`config.mk`:
```
export PLATFORM = asap7
export DESIGN_NAME = acc_array
export DESIGN_NICKNAME = d
export VERILOG_FILES = /design/src/rtl/acc_array.sv
export SDC_FILE = /design/constraint.sdc
export NUM_CORES = 1
export LEC_CHECK = 0
export CORE_MARGIN = 1.5
export CORE_UTILIZATION = 58
export CORNER = WC
export CTS_CLUSTER_DIAMETER = 40
export CTS_CLUSTER_SIZE = 8
export DETAILED_ROUTE_END_ITERATION = 8
export DONT_BUFFER_PORTS = 1
export PLACE_DENSITY = 0.86
export SYNTH_ARGS = -nofsm -noshare
export SYNTH_HDL_FRONTEND = slang
export SYNTH_SLANG_ARGS = --single-unit
```
`constraint.sdc`:
```
# times in ps, capacitances in fF
create_clock -name clk -period 560 [get_ports clk]
set_clock_uncertainty 15 [all_clocks]
set_input_delay 112 -clock clk [delete_from_list [all_inputs] [get_ports clk]]
set_output_delay 112 -clock clk [all_outputs]
set_load 1 [all_outputs]
```
`src/rtl/acc_array.sv`:
```
// acc_array: NUM_CH independent unsigned accumulator lanes run by an IDLE/RUN/DONE job FSM.
// Optional build macro ACC_ARRAY_SAT_EN clamps overflowing lanes instead of wrapping.
module acc_array #(
  parameter int NUM_CH        = 4,
  parameter int IN_DATA_WIDTH = 8,
  parameter int DWIDTH        = 16,
  parameter int CNT_WIDTH     = 8
) (
  input  logic                            clk,
  input  logic                            reset,
  input  logic                            run_i,
  input  logic [CNT_WIDTH-1:0]            len_i,
  input  logic                            valid_i,
  input  logic [NUM_CH*IN_DATA_WIDTH-1:0] number_i,
  output logic                            idle_o,
  output logic                            running_o,
  output logic                            done_o,
  output logic [NUM_CH*DWIDTH-1:0]        result_o,
  output logic [NUM_CH-1:0]               ovf_o
);

  typedef enum logic [1:0] {
    S_IDLE = 2'd0,
    S_RUN  = 2'd1,
    S_DONE = 2'd2
  } state_t;

  state_t                     state_q, state_d;
  logic [CNT_WIDTH-1:0]       len_q, len_d;
  logic [CNT_WIDTH-1:0]       cnt_q, cnt_d;
  logic [NUM_CH*DWIDTH-1:0]   acc_q, acc_d;
  logic [NUM_CH-1:0]          ovf_q, ovf_d;
  logic                       idle_q, running_q, done_q;
  logic [DWIDTH:0]            sum_s [NUM_CH];

  // Per-lane sum one bit wider than the accumulator; the top bit is the carry out.
  always_comb begin
    for (int k = 0; k < NUM_CH; k++) begin
      sum_s[k] = {1'b0, acc_q[k*DWIDTH +: DWIDTH]}
               + {{(DWIDTH+1-IN_DATA_WIDTH){1'b0}}, number_i[k*IN_DATA_WIDTH +: IN_DATA_WIDTH]};
    end
  end

  // Next-state and datapath update.
  always_comb begin
    state_d = state_q;
    len_d   = len_q;
    cnt_d   = cnt_q;
    acc_d   = acc_q;
    ovf_d   = ovf_q;
    case (state_q)
      S_IDLE: begin
        if (run_i) begin
          acc_d   = '0;
          ovf_d   = '0;
          cnt_d   = '0;
          len_d   = len_i;
          state_d = (len_i == '0) ? S_DONE : S_RUN;
        end else begin
          state_d = S_IDLE;
        end
      end
      S_RUN: begin
        if (valid_i) begin
          for (int k = 0; k < NUM_CH; k++) begin
            // A lane that has ever carried stays flagged (and clamped when saturating).
            ovf_d[k] = ovf_q[k] | sum_s[k][DWIDTH];
`ifdef ACC_ARRAY_SAT_EN
            acc_d[k*DWIDTH +: DWIDTH] = ovf_d[k] ? {DWIDTH{1'b1}} : sum_s[k][DWIDTH-1:0];
`else
            acc_d[k*DWIDTH +: DWIDTH] = sum_s[k][DWIDTH-1:0];
`endif
          end
          cnt_d = cnt_q + CNT_WIDTH'(1);
          if (cnt_q == len_q - CNT_WIDTH'(1)) begin
            state_d = S_DONE;
          end else begin
            state_d = S_RUN;
          end
        end else begin
          state_d = S_RUN;
        end
      end
      S_DONE:  state_d = S_IDLE;
      default: state_d = S_IDLE;
    endcase
  end

  // State, datapath and status-flag registers.
  always_ff @(posedge clk) begin
    if (reset) begin
      state_q   <= S_IDLE;
      len_q     <= '0;
      cnt_q     <= '0;
      acc_q     <= '0;
      ovf_q     <= '0;
      idle_q    <= 1'b1;
      running_q <= 1'b0;
      done_q    <= 1'b0;
    end else begin
      state_q   <= state_d;
      len_q     <= len_d;
      cnt_q     <= cnt_d;
      acc_q     <= acc_d;
      ovf_q     <= ovf_d;
      idle_q    <= (state_d == S_IDLE);
      running_q <= (state_d == S_RUN);
      done_q    <= (state_d == S_DONE);
    end
  end

  assign idle_o    = idle_q;
  assign running_o = running_q;
  assign done_o    = done_q;
  assign result_o  = acc_q;
  assign ovf_o     = ovf_q;

endmodule

```
# Word level (Yosys, flattened, before mapping)
# Index checks and enable logic that the tools add are counted.
[totals] mem_bits_ro=0 out_inout_bits=71 latchBits=0 register_bits=89 ram_bits=0 word_cells=44 n_memories=0 input_bits=44
[op_classes] n_reduce_logical=6 muxes=14 div=0 n_addsub=6 bitwise=4 n_shift=0 mul=0 eq_ne=6 n_lt_le_gt_ge=0
[op_table] cell="2-to-1 mux 64 bit" count=2
[op_table] cell="case mux 64 bit (2 select lines)" count=1
[op_table] cell="adder 16 x 8 -> 17 bit" count=4
[op_table] cell="2-to-1 mux 8 bit" count=2
[op_table] cell="case mux 8 bit (2 select lines)" count=1
[op_table] cell="adder 8 x 1 -> 8 bit (second input constant)" count=1
[op_table] cell="== test 8 bit" count=1
[op_table] cell="logical NOT 8 bit" count=1
[op_table] cell="2-to-1 mux 2 bit" count=4
[op_table] cell="2-to-1 mux 4 bit" count=2
[op_table] cell="case mux 4 bit (2 select lines)" count=1
[op_table] cell="subtractor 8 x 1 -> 8 bit (second input constant)" count=1
[op_table] cell="== test 2 x 1 -> 1 bit (second input constant)" count=2
[op_table] cell="logical NOT 2 bit" count=2
[op_table] cell="!= test 2 bit (second input constant)" count=2
[op_table] cell="bitwise OR 1 bit" count=4
[op_table] cell="case mux 2 bit (2 select lines)" count=1
[op_table] cell="AND reduction 3 bit" count=1
[op_table] cell="== test 2 bit (second input constant)" count=1
[op_table] cell="AND reduction 2 bit" count=1
[op_table] cell="nonzero test 2 bit" count=1

# Depth between registers and ports, before layout
[logic_depth] depth_word=6 depth_mapped=11 mapped_depth_nobuf=11

# Worst setup path after synthesis
# No wires, ideal clock.
[synth_timing] path_kind="register -> register" from="register acc_q[0], in the netlist result_o[0]" to="register ovf_q[0], in the netlist ovf_o[0]" required_time_ps=515.1 synth_period_minus_slack_ps=586.7 stages_incl_launch_ff=12 setup_ps=29.9 path_buffers=2 slack_ps=-26.7 arrival_time_ps=541.8 cell_sequence="DFFHQNx1 -> INVx1 -> AND2x2 -> FAx1 -> MAJx2 -> MAJx2 -> OA211x2 -> BUFx6f -> OR4x1 -> BUFx6f -> OR4x1 -> AOI21x1"
[synth_via] elab_chain_len=4
[synth_lines] element="start: declaration" line_no="31" source="logic [NUM_CH*DWIDTH-1:0] acc_q, acc_d;"
[synth_lines] element="start signal: assignment" line_no="95" source="acc_q <= '0;"
[synth_lines] element="start signal: assignment" line_no="104" source="acc_q <= acc_d;"
[synth_lines] element="adder 16 x 8 -> 17 bit" line_no="40" source="+ {{(DWIDTH+1-IN_DATA_WIDTH){1'b0}}, number_i[k*IN_DATA_WIDTH +: IN_DATA_WIDTH]};"
[synth_lines] element="bitwise OR 1 bit" line_no="67" source="ovf_d[k] = ovf_q[k] | sum_s[k][DWIDTH];"
[synth_lines] element="2-to-1 mux 4 bit" line_no="64" source="if (valid_i) begin"
[synth_lines] element="case mux 4 bit (2 select lines)" line_no="51" source="case (state_q)"
[synth_lines] element="end signal: assignment" line_no="105" source="ovf_q <= ovf_d;"
[synth_lines] element="end: declaration" line_no="32" source="logic [NUM_CH-1:0] ovf_q, ovf_d;"
# Every way passes these cells. The select of a mux whose other input is x is not followed.
# A chain may end at the register's enable or synchronous reset.

# Worst setup path in the final report
[layout_timing] from="register acc_q[32], in the netlist result_o[32]" to="register acc_q[45], in the netlist result_o[45]"
[layout_via] elab_chain_len=3
[layout_lines] element="adder 16 x 8 -> 17 bit" line_no="40"
[layout_lines] element="2-to-1 mux 64 bit" line_no="64"
[layout_lines] element="case mux 64 bit (2 select lines)" line_no="51"
# Every way passes these cells. The select of a mux whose other input is x is not followed.

==> flow_summary.yaml <==
synth:
  syn_area_um2: 91.9
  synth_compound_gate_area_share_pct: 23.4
  yosysWarnings: 1
  synth_area_per_cell_um2: 0.118
  synth-main-ff-cell: "DFFHQNx1"
  synth-simple-area-share_pct: 28.4
  yosysUniqueCellTypes: 43
  synthCells: 781
  synth_fa_ha_area_share_pct: 4.11
  synth_seq_cells: 87
  ys_async_sr_fraction_pct: 0
  syn_nets: 830
  synth-xor-area-share_pct: 6.28
  synth_comb_area_leader: "simple AND/OR/NAND/NOR gates"
  synth-seq-area-share_pct: 27.6
global_routing:
  gr-total-overflow: 0
  use_m3_pct: 20.8
  grt_max_degree: 45
  grt_use_m2_pct: 19.9
  track_usage_pct: 10.1
  grt_pass1_wl_mm: 3.22
  grt_pass1_vias: 6514
  grt_use_m4_pct: 5.36
  top_usage_layer: "M3"
die:
  ios: 115
  num_rows: 46
  die_area_um2: 243
  fp.dieH_um: 15.6
  initial_core_util_pct: 59.1
  die_w_um: 15.6
  core_um2: 156
drt:
  firstDrtPassIters: 4
  detail_route.wl_per_cell_um: 2.38
  wl_mm: 2.07
  via_per_inst: 8.07
  vias: 7018
  drtAntennaViolNets: 0
  drtIter0Drc: 124
  drc: 0
sta:
  period_share_pct: 98.1
  worst_pin_slew_ps: 193
  setup_violations: 0
  fmax_mhz: 1820
  rsz0062_at_grt: "true"
  finalCriticalPeriod_ps: 550
  finalHoldViolations: 0
  slew_headroom_pct: 39.7
  final-max-slew-violation-count: 0
placement:
  placedInstanceArea_um2: 93.0
  routabilityCongestion: 0.582
  port_buffers: 0
  dp.cells: 848
  hpwl_mm: 1.54
clock_network:
  clk_pin_slew_worst_paths_ps: 45
  root_buffer: "BUFx4"
  htreeDepth: 3
  cts_made_buffers: 9
  clk_latency_ps: 98
  cts.sinks: 87
  clk_path_buf_depth: 2
  cts_tree: "done"
worst_setup_path:
  cp.required_ps: 621
  r2r_setup_slack_ps: 10
  end_kind: "register"
  worstPathMaxFanout: 6
  cp-start-kind: "register"
  path_cells: "INVx1 -> AND2x2 -> FAx1 -> MAJx2 -> MAJx2 -> OA211x2 -> OR5x1 -> XNOR2x2 -> AND2x2"
  path_class: "register to register"
  crit_path_top_delay_cell: "DFFHQNx1"
  setup.worst_path.start: "result_o[32]$_SDFFE_PP0P_"
  worst-path-buf-inv: 1
  slowest_delay_ps: 90
  crit_family: "adder cells"
  critPathArrivalTime_ps: 610
  r2r_start: "result_o[32]$_SDFFE_PP0P_"
cells_and_area:
  mostFrequentLayoutCells: "INVx1 (109), DFFHQNx1 (87), OR3x1 (53)"
  mostFrequentLayoutCell: "INVx1"
  design_area_um2: 95.9
  n_fill_cell: 736
  nNetsFinal: 823
  final_core_util_pct: 61.6
  syn_to_final_growth_pct: 4.33
  drive_gt1_share_pct: 34.1
  layout.cells.non_filler: 870
  antenna_cells: 0
hold_path:
  hold_class: "primary input to register"
  min_from: "number_i[0]"
power:
  p_leak_nw: 1210
  p_total_uw: 342
  p_per_area_nw_per_um2: 3560
  irDropWorstVdd_uv: 1420
run_status:
  status: "finished clean"
flow_run:
  maxCapViolations: 0
[timing repair]
action                                 CTS  global route
resized for setup                        0             2
setup endpoints to repair                0            10
setup buffers                            0             6
endpoints found under the hold margin   12             0
hold buffers                             1             0
[cells in the mapped netlist (4+ instances only)]
cell      number  share of area (%)
OAI22x1        5               0.79
OR5x1         10                1.3
AO22x1         6               0.86
OR3x1         53                5.0
BUFx2         52                4.1
MAJx2         21                3.0
AOI211x1       6                1.1
AND4x1         9                1.0
FAx1           5                1.1
AOI21x1       20                2.5
AND2x2        51                4.9
XNOR2x2       25                4.4
OAI21x1       23                2.9
OR2x2         20                1.9
OA211x2       31                3.9
NOR3x1         5               0.87
NAND3x1        5               0.87
INVx2          6               0.38
INVx1        110                5.2
AND5x1         4               0.51
AO221x1       11                1.7
NAND2x1       34                3.2
DFFHQNx1      87                 28
AO21x1        32                3.0
XOR2x2        11                1.9
OR4x1         20                2.2
AND3x1        42                4.0
OA21x2        30                3.3
NOR2x1        23                2.2
[worst reg2reg max path: stages (launching register included)]
cell      delay (ps)
DFFHQNx1          90
INVx1             24
AND2x2            35
FAx1              39
MAJx2             58
MAJx2             48
OA211x2           68
OR5x1             78
XNOR2x2           46
AND2x2            28
[metal layers]
| metal | vias up | routed length [um] |
|---|---|---|
| M1 | 2666 | - |
| M2 | 3715 | 679 |
| M3 | 543 | 1000 |
| M4 | 94 | 308 |
| M5 | 0 | 85 |
| M6 | 0 | 0 |
| M7 | - | 0 |
[metrics by stage]
stage	worst slack, ps	hold slack [ps]	setup TNS (ps)
after detailed placement	-0.815	64.4	-0.815
after CTS	2.40	10.9	0
after global placement	3.91	63.5	0
after global routing	-3.91	7.69	-5.15
after floorplan	-23.1	61.3	-35.0
final	10.4	15.9	0
[sequential cells by signal (all words and copies together) (netlist names)]
| signal | cells |
|---|---|
| len_q | 8 |
| ovf_o | 4 |
| idle_o | 1 |
| state_q | 2 |
| cnt_q | 8 |
| result_o | 64 |
[layout make-up]
type | instances | area [um^2] | share of cell area (%)
tap | 92 | 2.68 | 2.80
timing repair buffer | 37 | 3.09 | 3.22
multi-input combinational | 522 | 57.2 | 59.7
clock buffer | 13 | 2.11 | 2.20
clock inverter | 2 | 0.175 | 0.182
inverter | 117 | 5.25 | 5.47
sequential | 87 | 25.4 | 26.5
[logic make-up after synthesis]
family / Yosys count
compound gates: 181
xor+xnor: 36
fa+ha+maj: 26
buf+inv: 172
flops: 87
simple gates: 279
[power breakdown]
part           switching, mW  total (mW)  leakage [nW]  internal [mW]
Sequential           0.00491       0.155           224          0.150
Combinational         0.0372      0.0727           941         0.0346
Clock                 0.0531       0.114          43.6         0.0606
Total                 0.0952       0.342          1210          0.245
[worst paths after layout]
path,end,cells past startpoint
setup / recovery,result_o[45]$_SDFFE_PP0P_,9
hold / removal,result_o[0]$_SDFFE_PP0P_,2
setup reg to reg,result_o[45]$_SDFFE_PP0P_,9
hold reg to reg,ovf_o[2]$_SDFFE_PP0P_,1
Power figures use the tool's default switching activity.
